==> src/rtl/pe_array_feeder.sv <==
// Drive-side sequencer for the bit-fusion PE array. It takes one dot-product job,
// streams its beats into the array, waits out the result latency and holds the result.
module pe_array_feeder #(
  parameter int ACT_W   = 128,
  parameter int WGT_W   = 128,
  parameter int BIAS_W  = 16,
  parameter int PSUM_W  = 32,
  parameter int LEN_W   = 16,
  parameter int RES_LAT = 4
) (
  input  logic              CLK,
  input  logic              RST,
  input  logic              i_Start,
  input  logic [LEN_W-1:0]  i_Len,
  input  logic [3:0]        i_Precision,
  input  logic [BIAS_W-1:0] i_Bias,
  output logic              o_Busy,
  input  logic              i_Vld,
  output logic              o_Rdy,
  input  logic [ACT_W-1:0]  i_Act_Data,
  input  logic [WGT_W-1:0]  i_Wgt_Data,
  output logic [ACT_W-1:0]  o_Act,
  output logic [WGT_W-1:0]  o_Weight,
  output logic [3:0]        o_Precision,
  output logic [BIAS_W-1:0] o_Bias,
  output logic              o_Sel_Bias,
  output logic              o_Flush,
  output logic              o_Core_Vld,
  input  logic [PSUM_W-1:0] i_Psum,
  output logic              o_Res_Vld,
  input  logic              i_Res_Rdy,
  output logic [PSUM_W-1:0] o_Res
);

  typedef enum logic [1:0] {IDLE, FEED, DRAIN, HOLD} state_t;

  localparam logic [3:0] RES_LAT_C = 4'(RES_LAT);

  state_t             state, state_nxt;
  logic [LEN_W-1:0]   rem, rem_nxt;
  logic [3:0]         drain_cnt, drain_nxt;
  logic               first, first_nxt;

  logic               busy_nxt, rdy_nxt, sel_bias_nxt, flush_nxt, core_vld_nxt, res_vld_nxt;
  logic [ACT_W-1:0]   act_nxt;
  logic [WGT_W-1:0]   weight_nxt;
  logic [3:0]         precision_nxt;
  logic [BIAS_W-1:0]  bias_nxt;
  logic [PSUM_W-1:0]  res_nxt;

  always_ff @(posedge CLK or negedge RST) begin
    if (!RST) begin
      state       <= IDLE;
      rem         <= '0;
      drain_cnt   <= '0;
      first       <= 1'b0;
      o_Busy      <= 1'b0;
      o_Rdy       <= 1'b0;
      o_Act       <= '0;
      o_Weight    <= '0;
      o_Precision <= '0;
      o_Bias      <= '0;
      o_Sel_Bias  <= 1'b0;
      o_Flush     <= 1'b0;
      o_Core_Vld  <= 1'b0;
      o_Res_Vld   <= 1'b0;
      o_Res       <= '0;
    end else begin
      state       <= state_nxt;
      rem         <= rem_nxt;
      drain_cnt   <= drain_nxt;
      first       <= first_nxt;
      o_Busy      <= busy_nxt;
      o_Rdy       <= rdy_nxt;
      o_Act       <= act_nxt;
      o_Weight    <= weight_nxt;
      o_Precision <= precision_nxt;
      o_Bias      <= bias_nxt;
      o_Sel_Bias  <= sel_bias_nxt;
      o_Flush     <= flush_nxt;
      o_Core_Vld  <= core_vld_nxt;
      o_Res_Vld   <= res_vld_nxt;
      o_Res       <= res_nxt;
    end
  end

  // Every output is registered, so this block computes the value each one takes at the next edge.
  always_comb begin
    state_nxt     = state;
    rem_nxt       = rem;
    drain_nxt     = drain_cnt;
    first_nxt     = first;
    busy_nxt      = o_Busy;
    rdy_nxt       = o_Rdy;
    act_nxt       = o_Act;
    weight_nxt    = o_Weight;
    precision_nxt = o_Precision;
    bias_nxt      = o_Bias;
    sel_bias_nxt  = o_Sel_Bias;
    flush_nxt     = 1'b0;
    core_vld_nxt  = o_Core_Vld;
    res_vld_nxt   = o_Res_Vld;
    res_nxt       = o_Res;

    case (state)
      IDLE: begin
        if (i_Start) begin
          busy_nxt = 1'b1;
          if (i_Len != '0) begin
            rem_nxt       = i_Len;
            precision_nxt = i_Precision;
            bias_nxt      = i_Bias;
            first_nxt     = 1'b1;
            rdy_nxt       = 1'b1;
            state_nxt     = FEED;
          end else begin
            // An empty job reduces to its bias; the array is never touched.
            res_nxt     = PSUM_W'(signed'(i_Bias));
            res_vld_nxt = 1'b1;
            state_nxt   = HOLD;
          end
        end
      end

      FEED: begin
        if (i_Vld && o_Rdy) begin
          act_nxt      = i_Act_Data;
          weight_nxt   = i_Wgt_Data;
          core_vld_nxt = 1'b1;
          sel_bias_nxt = first;
          first_nxt    = 1'b0;
          rem_nxt      = rem - LEN_W'(1);
          if (rem == LEN_W'(1)) begin
            rdy_nxt   = 1'b0;
            drain_nxt = RES_LAT_C;
            state_nxt = DRAIN;
          end
        end else begin
          core_vld_nxt = 1'b0;
          sel_bias_nxt = 1'b0;
        end
      end

      DRAIN: begin
        core_vld_nxt = 1'b0;
        sel_bias_nxt = 1'b0;
        drain_nxt    = drain_cnt - 4'd1;
        if (drain_cnt == 4'd1) begin
          res_nxt     = i_Psum;
          res_vld_nxt = 1'b1;
          flush_nxt   = 1'b1;
          state_nxt   = HOLD;
        end
      end

      HOLD: begin
        if (o_Res_Vld && i_Res_Rdy) begin
          res_vld_nxt = 1'b0;
          busy_nxt    = 1'b0;
          state_nxt   = IDLE;
        end
      end

      default: state_nxt = IDLE;
    endcase
  end

endmodule

==> config.mk <==
export PLATFORM = ihp-sg13g2
export DESIGN_NAME = pe_array_feeder
export DESIGN_NICKNAME = d
export VERILOG_FILES = /design/src/rtl/pe_array_feeder.sv
export SDC_FILE = /design/constraint.sdc
export NUM_CORES = 1
export LEC_CHECK = 0
export BUFFER_PORTS_ARGS = -buffer_cell sg13g2_buf_1
export CAP_MARGIN = 20
export CORE_MARGIN = 35
export CORE_UTILIZATION = 23
export CTS_CLUSTER_DIAMETER = 150
export DETAILED_ROUTE_END_ITERATION = 12
export HOLD_SLACK_MARGIN = 0.03
export SYNTH_ARGS = -nofsm -noshare
export SYNTH_HDL_FRONTEND = slang
export SYNTH_SLANG_ARGS = --single-unit
==> constraint.sdc <==
create_clock -name CLK -period 2.5 [get_ports CLK]
set_input_delay 0.125 -clock CLK [delete_from_list [all_inputs] [get_ports CLK]]
set_output_delay 0.125 -clock CLK [all_outputs]
set_load 0.01 [all_outputs]
==> results of run 1 <==
-- what timing repair did --
item | CTS | global route
setup buffers | 0 | 0
endpoints found under the hold margin | 294 | 0
hold buffers | 294 | 0
-- flip-flops by register name, indices dropped and copies added (netlist names) --
name,cells
drain_cnt,4
first,1
o_Act,128
o_Bias,16
o_Busy,1
o_Core_Vld,1
o_Flush,1
o_Precision,4
o_Rdy,1
o_Res,32
o_Res_Vld,1
o_Sel_Bias,1
o_Weight,128
rem,16
state,2
-- power by group through the flow --
stage	logic, mW	registers [mW]	clock network (mW)
2_1_floorplan	2.54	12.3	0
3_3_place_gp	5.55	11.9	0
3_5_place_dp	5.64	12.0	0
4_1_cts	5.94	12.0	5.08
5_1_grt	6.45	12.2	5.27
6_report	5.96	12.0	5.03
-- critical path, delay by kind of cell --
family / cells / cell delay [ps]
simple gates: 3 / 910
compound gates: 2 / 270
buf+inv: 3 / 710
-- per-stage QoR --
stage | area [um^2] | power (mW) | cells | utilization
floorplan | 24700 | 14.8 | 911 | -
global placement | 29600 | 17.5 | 1626 | 0.278
detailed placement | 29600 | 17.6 | 1626 | 0.278
CTS | 37100 | 23.0 | 1979 | 0.348
global route | 37100 | 23.9 | 1979 | 0.348
finish | 37100 | 23.0 | 1979 | 0.348
-- cell type report --
type / instances / area, um^2
clock buffer: 58 / 2630
clock inverter: 1 / 5.44
fill: 6408 / 69500
inverter: 30 / 165
multi-input combinational: 491 / 7340
sequential: 337 / 16500
timing repair buffer: 1062 / 10400
-- metal layers --
| layer | share of wire | up-vias | GRT usage |
|---|---|---|---|
| Metal4 | 0.026 | 12 | 0.00206 |
| Metal5 | 0.0014 | - | 0 |
| Metal2 | 0.51 | 5719 | 0.164 |
| Metal3 | 0.46 | 281 | 0.114 |
| Metal1 | - | 5627 | - |
-- worst max path at each step --
stage	startpoint	end	slack, ps	cells after the start
CTS	i_Len[5]	o_Res[22]	590	8
global route	i_Len[5]	o_Res[29]	430	8
finish	i_Len[5]	o_Res[22]	630	8
floorplan	state[1]	o_Res[10]	1440	7
detailed placement	i_Len[14]	o_Res[22]	620	7
global placement	i_Len[6]	o_Res[21]	720	7
-- cell families after synthesis --
logic type,synth area share
flip-flops,0.667
multiplexers,0.225
AND/OR/NAND/NOR,0.0401
buffers and inverters,0.0357
AO/OA/AOI/OAI,0.0311
XOR/XNOR,0.000587
-- cell usage after synthesis (all sizes together) --
library cell | number | share of area
dfrbpq | 337 | 0.67
mux2 | 307 | 0.23
buf | 53 | 0.029
nand2 | 36 | 0.011
inv | 30 | 0.0067
a22oi | 28 | 0.012
o21ai | 25 | 0.0092
nor2 | 19 | 0.0056
a21oi | 14 | 0.0054
nor4 | 11 | 0.0057
nor3 | 8 | 0.0038
and2 | 7 | 0.0026
nand3 | 7 | 0.0026
a21o | 6 | 0.0031
nor2b | 5 | 0.0020
nand2b | 4 | 0.0015
nand4 | 3 | 0.0013
a221oi | 2 | 0.0012
nand3b | 2 | 0.0010
or2 | 2 | 0.00073
or4 | 2 | 0.0012
and4 | 1 | 0.00059
or3 | 1 | 0.00051
xor2 | 1 | 0.00059
-- cells in the final DEF (no fill, tap or decap), drive strengths merged --
cell type / n
inv: 31
xor2: 1
o21ai: 25
nor3: 8
a21oi: 14
nand3b: 2
or3: 1
or4: 2
nand2: 36
and4: 1
nand4: 3
nor2b: 5
a21o: 6
mux2: 307
nor4: 11
a22oi: 28
nor2: 19
nand2b: 4
nand3: 7
or2: 2
and2: 7
dfrbpq: 337
a221oi: 2
buf: 826
dlygate4sd3: 294
==> flow_metrics.env, run 1 <==
export IMPL_outcome="completed"
export IMPL_drv_fanout=0
export IMPL_powerDensity_nw_per_um2=620
export IMPL_holdWs_ps=85.4
export IMPL_tap_cells=0
export IMPL_worstSetupPathType="input port to register"
export IMPL_grt_first_pass_wirelength_mm=119
export IMPL_yosys_warnings=1
export IMPL_period_minus_slack_ps=1870
export IMPL_worstHoldPathCells=3
export IMPL_wl_mm=86.7
export IMPL_vias_per_cell=5.88
export IMPL_clock_sinks=337
export IMPL_required_ps=2650
export IMPL_synth_distinct_cells=34
export IMPL_grt_usage=0.0689
export IMPL_wl_metal2_mm=44.4
export IMPL_routabilityCongestion=0.638
export IMPL_fin_crit_sh=0.750
export IMPL_final_antenna_net_count=0
export IMPL_pre_cts_ws_ps=617
export IMPL_hold_class="input port to register"
export IMPL_die_x_um=398
export IMPL_drv_cap=0
export IMPL_pin_count=643
export IMPL_syn_area_um2=24700
export IMPL_die_y_um=398
export IMPL_dpl_hpwl_mm=66.2
export IMPL_worstHoldStart="i_Len[2]"
export IMPL_port_buffers=642
export IMPL_grt_pass1_vias=12500
export IMPL_final_nets=2303
export IMPL_worst_slack_ps=625
export IMPL_grt_max_degree=9
export IMPL_yosysSeqAreaShare=0.667
export IMPL_wl_per_cell_um=43.8
export IMPL_rsz0062_at_grt="no"
export IMPL_clock_fmax_mhz=533
export IMPL_core_area_um2=107000
export IMPL_drt_first_pass_iters=5
export IMPL_finalSetupTns_ps=0
export IMPL_slowest_stage="nand4_1"
export IMPL_clock_power_share=0.219
export IMPL_cts_root_buf="buf_16"
export IMPL_holdPathEnd="rem[2]"
export IMPL_fp_dieArea_um2=158000
export IMPL_reg2reg_from="state[1]"
export IMPL_slew_headroom=0.812
export IMPL_crit_chain="dlygate4sd3_1 -> buf_1 -> nor4_1 -> nand4_1 -> o21ai_1 -> nor2b_2 -> buf_1 -> a22oi_1"
export IMPL_wl_metal3_mm=39.9
export IMPL_power_switching_mw=5.71
export IMPL_finalHoldViolCount=0
export IMPL_leakagePower_nw=4690
export IMPL_combinationalPowerShare=0.259
export IMPL_syn_avg_cell_area_um2=27.2
export IMPL_crit_arrival_ps=2020
export IMPL_cts_made_buffers=52
export IMPL_clkLatencyLatePin_ps=280
export IMPL_rows=86
export IMPL_cts_tree="built"
export IMPL_ir_drop_v=0.00549
export IMPL_synth_cells=911
export IMPL_ctsResizeCount=0
export IMPL_drv_slew=0
export IMPL_clk_pin_slew_ps=20
export IMPL_drive_above_1_share=0.0424
export IMPL_start_kind="input port"
export IMPL_crit_path_end_kind="register"
export IMPL_antenna_found_initial=5
export IMPL_drc_errors=0
export IMPL_start_util=0.232
export IMPL_area_delta_synth_final_pct=49.9
export IMPL_vias=11600
export IMPL_p_seq_frac=0.522
export IMPL_r2r_end="o_Act[54]"
export IMPL_internal_power_mw=17.3
export IMPL_r2r_slack_ps=740
export IMPL_clockBufferDepth=3
export IMPL_htree_num_levels=3
export IMPL_antenna_cells=0
export IMPL_metal4WireLength_mm=2.23
export IMPL_finalSetupViolCount=0
export IMPL_critPathMaxFanout=8
export IMPL_drtIter0Drc=741
export IMPL_max_stage_delay_ps=450
export IMPL_worst_slew_pin_slew_ps=471
export IMPL_r2r_cells=7
export IMPL_skew_ps=9.22
export IMPL_overflow=0
export IMPL_path_common_cell="buf_1"
export IMPL_syn_nets=1240
export IMPL_swShare=0.248
export IMPL_yosys_register_bits=337
No activity file was read; power rests on OpenSTA's default activity.
==> inputs of run 2 (changes only) <==
- clock period: 2.5 -> 1.53 ns (I/O delays scaled with it)
==> flow_metrics.env, run 2 (same netlist as run 1, synthesis figures left out) <==
export IMPL_cts_root_buf="buf_16"
export IMPL_worstHoldStart="i_Psum[5]"
export IMPL_critPathTopFamily="buffers and inverters"
export IMPL_cts_tree="built"
export IMPL_max_stage_delay_ps=410
export IMPL_clockBufferDepth=3
export IMPL_rows=86
export IMPL_finalSetupViolCount=0
export IMPL_wl_per_cell_um=43.7
export IMPL_critPathBufInv=4
export IMPL_drv_cap=0
export IMPL_drt_first_pass_iters=5
export IMPL_fin_crit_sh=0.975
export IMPL_wl_mm=88.9
export IMPL_leakagePower_nw=4660
export IMPL_required_ps=1700
export IMPL_critPathMaxFanout=8
export IMPL_drtIter0Drc=835
export IMPL_reg2reg_from="state[1]"
export IMPL_port_buffers=642
export IMPL_metal4WireLength_mm=2.53
export IMPL_r2r_end="o_Weight[86]"
export IMPL_start_kind="input port"
export IMPL_dpl_hpwl_mm=66.7
export IMPL_path_common_cell="buf_2"
export IMPL_power_total_mw=38.0
export IMPL_outcome="completed"
export IMPL_worstHoldPathCells=3
export IMPL_wl_metal2_mm=46.0
export IMPL_vias_per_cell=5.88
export IMPL_hold_class="input port to register"
export IMPL_tap_cells=0
export IMPL_ir_drop_v=0.0168
export IMPL_final_nets=2358
export IMPL_worst_slew_pin_slew_ps=423
export IMPL_die_x_um=398
export IMPL_drv_slew=0
export IMPL_core_area_um2=107000
export IMPL_finalHoldViolCount=0
export IMPL_final_common_cell="buf_1"
export IMPL_worstSetupPathType="input port to register"
export IMPL_clkLatencyLatePin_ps=280
export IMPL_antenna_found_initial=4
export IMPL_routabilityCongestion=0.639
export IMPL_grt_pass1_vias=12900
export IMPL_wl_metal3_mm=40.4
export IMPL_grt_max_degree=9
export IMPL_slew_headroom=0.831
export IMPL_crit_chain="dlygate4sd3_1 -> buf_1 -> nor4_1 -> nand4_1 -> buf_2 -> a21o_2 -> buf_2 -> mux2_1"
export IMPL_drive_above_1_share=0.0565
export IMPL_fp_dieArea_um2=158000
export IMPL_vias=12000
export IMPL_drv_fanout=0
export IMPL_final_antenna_net_count=0
export IMPL_crit_path_end_kind="register"
export IMPL_grt_usage=0.0707
export IMPL_cts_made_buffers=52
export IMPL_clock_sinks=337
export IMPL_r2r_cells=8
export IMPL_largest_registers="o_Act x128, o_Weight x128, o_Res x32"
export IMPL_grt_first_pass_wirelength_mm=122
export IMPL_area_delta_synth_final_pct=53.4
export IMPL_die_y_um=398
export IMPL_powerDensity_nw_per_um2=1000
export IMPL_crit_arrival_ps=1660
export IMPL_htree_num_levels=3
export IMPL_r2r_slack_ps=130
export IMPL_skew_ps=6.49
export IMPL_pin_count=643
export IMPL_period_minus_slack_ps=1490
export IMPL_clock_fmax_mhz=671
export IMPL_start_util=0.232
export IMPL_holdWs_ps=94.2
export IMPL_final_util=0.356
export IMPL_final_cell_mix="753 x buf_1, 337 x dfrbpq_1, 319 x dlygate4sd3_1"
export IMPL_overflow=0
export IMPL_holdPathEnd="o_Res[5]"
export IMPL_slowest_stage="dlygate4sd3_1"
export IMPL_antenna_cells=0
export IMPL_clk_pin_slew_ps=20
export IMPL_drc_errors=0
[run 2: cell types whose count changed in the layout (fill, tap and decap cells not counted)]
cell,previous run,this run
a21o_2,0,1
buf_8,1,13
buf_4,2,5
buf_2,12,27
dlygate4sd3_1,294,319
a21o_1,6,5
[run 2: timing repair]
action                                 CTS  global route
pin swaps                                0             0
resized for setup                        4             7
setup endpoints to repair               13            63
setup buffers                            0             3
endpoints found under the hold margin  318             1
hold buffers                           318             1
[run 2: cell type report]
cell class	instances	area, um^2
clock buffer	58	2630
timing repair buffer	1117	11300
fill	6336	68600
sequential	337	16500
multi-input combinational	491	7350
inverter	30	165
clock inverter	1	5.44
[run 2: power by group]
group          switching (mW)  internal, mW
clock                    2.74          5.51
combinational            5.09          5.00
sequential               1.68          18.0
[run 2: how the worst max path moves through the flow]
stage / from / endpoint / slack, ps / cells after the start
5_1_grt: i_Len[6] / o_Res[16] / -1 / 10
4_1_cts: i_Len[6] / o_Res[9] / 6 / 8
2_1_floorplan: state[1] / o_Res[10] / 470 / 7
3_5_place_dp: i_Len[13] / o_Res[0] / -40 / 7
3_3_place_gp: i_Len[13] / o_Res[13] / -40 / 7
6_report: i_Len[5] / o_Res[9] / 40 / 8
[run 2: through the flow]
step,std cells,setup WS [ps],area [um^2],TNS [ps]
final,2034,39.0,38000,0
after detailed placement,1653,-41.4,30100,-236
after global placement,1652,-36.0,30100,-247
after global routing,2034,-1.13,38000,-1.13
after CTS,2030,6.21,37900,0
after floorplan,911,467,24700,0
[run 2: worst reg2reg max path: stages, from the launching register on]
cell and delay (ps):
dfrbpq_1 230, nand2b_1 130, nor2_1 120, buf_8 130
buf_8 100, buf_2 80, buf_2 130, buf_1 160
mux2_1 200
[run 2: layer usage]
metal	share of wire	global-route usage
Metal2	0.52	0.170
Metal3	0.45	0.115
Metal4	0.028	0.00297
Metal5	0.00063	0
==> inputs of run 3 (changes only) <==
- CORE_UTILIZATION: 23 -> 44
- CTS_CLUSTER_DIAMETER: 150 -> not set
- PLACE_DENSITY: not set -> 0.78
==> flow_metrics.env, run 3 (same netlist as run 1, synthesis figures left out) <==
export IMPL_vias_per_cell=6.20
export IMPL_swShare=0.260
export IMPL_vias=12500
export IMPL_reg2reg_from="state[0]"
export IMPL_fp_dieArea_um2=94300
export IMPL_start_util=0.453
export IMPL_pin_count=643
export IMPL_wl_metal2_mm=46.8
export IMPL_holdPathEnd="o_Res[2]"
export IMPL_powerDensity_nw_per_um2=1010
export IMPL_period_minus_slack_ps=1430
export IMPL_grt_max_degree=9
export IMPL_final_antenna_net_count=0
export IMPL_worstSetupPathType="input port to register"
export IMPL_clock_fmax_mhz=698
export IMPL_required_ps=1720
export IMPL_overflow=0
export IMPL_crit_path_end_kind="register"
export IMPL_metal4WireLength_mm=4.35
export IMPL_ir_drop_v=0.0101
export IMPL_clock_sinks=337
export IMPL_placed_cells=1640
export IMPL_holdWs_ps=71.1
export IMPL_drive_above_1_share=0.0495
export IMPL_antenna_cells=0
export IMPL_worstHoldStart="i_Psum[2]"
export IMPL_die_x_um=307
export IMPL_cts_tree="built"
export IMPL_port_buffers=642
export IMPL_internal_power_mw=28.0
export IMPL_grt_usage=0.121
export IMPL_worst_slew_pin_slew_ps=297
export IMPL_clk_pin_slew_ps=30
export IMPL_final_cell_mix="752 x buf_1, 337 x dfrbpq_1, 320 x dlygate4sd3_1"
export IMPL_rows=61
export IMPL_wl_per_cell_um=45.4
export IMPL_routabilityCongestion=0.655
export IMPL_skew_ps=11.8
export IMPL_instances_no_fill=2019
export IMPL_rsz0062_at_grt="no"
export IMPL_drv_slew=0
export IMPL_critPathMaxFanout=8
export IMPL_cts_root_buf="buf_8"
export IMPL_combinationalPowerShare=0.271
export IMPL_grt_pass1_vias=13000
export IMPL_start_kind="input port"
export IMPL_crit_arrival_ps=1620
export IMPL_finalSetupViolCount=0
export IMPL_core_area_um2=54600
export IMPL_leakagePower_nw=1480
export IMPL_hold_class="input port to register"
export IMPL_wl_mm=91.7
export IMPL_p_seq_frac=0.524
export IMPL_final_common_cell="buf_1"
export IMPL_power_total_mw=37.8
export IMPL_drv_fanout=0
export IMPL_clockBufferDepth=3
export IMPL_htree_num_levels=3
export IMPL_finalSetupTns_ps=0
export IMPL_r2r_cells=6
export IMPL_drt_first_pass_iters=5
export IMPL_wl_metal3_mm=40.5
export IMPL_r2r_end="o_Weight[39]"
export IMPL_area_delta_synth_final_pct=51.8
export IMPL_outcome="completed"
export IMPL_largest_registers="o_Act x128, o_Weight x128, o_Res x32"
export IMPL_slew_headroom=0.882
export IMPL_final_nets=2343
export IMPL_drc_errors=0
export IMPL_clkLatencyLatePin_ps=320
export IMPL_drtIter0Drc=1022
export IMPL_worstHoldPathCells=3
export IMPL_dpl_hpwl_mm=64.0
export IMPL_die_y_um=307
export IMPL_finalHoldViolCount=0
export IMPL_final_util=0.688
export IMPL_antenna_found_initial=1
export IMPL_grt_first_pass_wirelength_mm=124
export IMPL_power_switching_mw=9.83
export IMPL_cts_made_buffers=52
export IMPL_r2r_slack_ps=130
export IMPL_drv_cap=0
export IMPL_clock_power_share=0.205
export IMPL_fin_crit_sh=0.936
export IMPL_tap_cells=0
run 3: area by class of cell:
| class | count | area, um^2 |
|---|---|---|
| Timing Repair Buffer | 1102 | 11100 |
| Clock buffer | 58 | 2430 |
| Fill cell | 2049 | 17000 |
| Multi-Input combinational cell | 491 | 7360 |
| Sequential cell | 337 | 16500 |
| Clock inverter | 1 | 5.44 |
| Inverter | 30 | 165 |
run 3: per-stage QoR:
| stage | setup slack, ps | area (um^2) |
|---|---|---|
| floorplan | 467 | 24700 |
| global route | 38.4 | 37600 |
| CTS | 15.9 | 37500 |
| finish | 97.2 | 37600 |
| detailed placement | 9.58 | 29900 |
| global placement | 82.0 | 29900 |
run 3: worst max path at each step:
stage	startpoint	end	slack (ps)	cells past startpoint
2_1_floorplan	state[1]	o_Res[10]	470	7
3_3_place_gp	i_Len[6]	o_Bias[12]	80	7
3_5_place_dp	i_Len[6]	o_Res[21]	10	8
4_1_cts	i_Len[11]	o_Res[18]	20	9
6_report	i_Len[10]	o_Res[21]	100	9
5_1_grt	i_Len[14]	o_Res[21]	40	9
run 3: power groups by stage:
stage               clock network (mW)  registers (mW)  logic (mW)
floorplan                            0            20.1        4.16
global placement                     0            19.4        9.16
detailed placement                   0            19.6        9.30
CTS                               7.70            19.5        9.91
global route                      8.07            20.0        10.9
finish                            7.76            19.8        10.2
run 3: routing by layer:
| layer | vias up | global-route usage | part of all wire |
|---|---|---|---|
| Metal2 | 6301 | 0.298 | 0.51 |
| Metal3 | 484 | 0.188 | 0.44 |
| Metal5 | - | 0 | 0.00064 |
| Metal4 | 10 | 0.00918 | 0.047 |
| Metal1 | 5719 | - | - |
run 3: timing repair:
item | CTS | global route
hold buffers | 320 | 0
setup endpoints to repair | 0 | 20
setup buffers | 0 | 0
resized for setup | 0 | 4
hold endpoints to repair | 320 | 0
run 3: critical path, stage by stage:
cell           delay (ps)
dlygate4sd3_1         390
buf_1                 100
nor4_2                180
nand4_1               140
buf_2                 150
o21ai_1               110
nor2b_2               180
buf_1                 190
a22oi_1               100
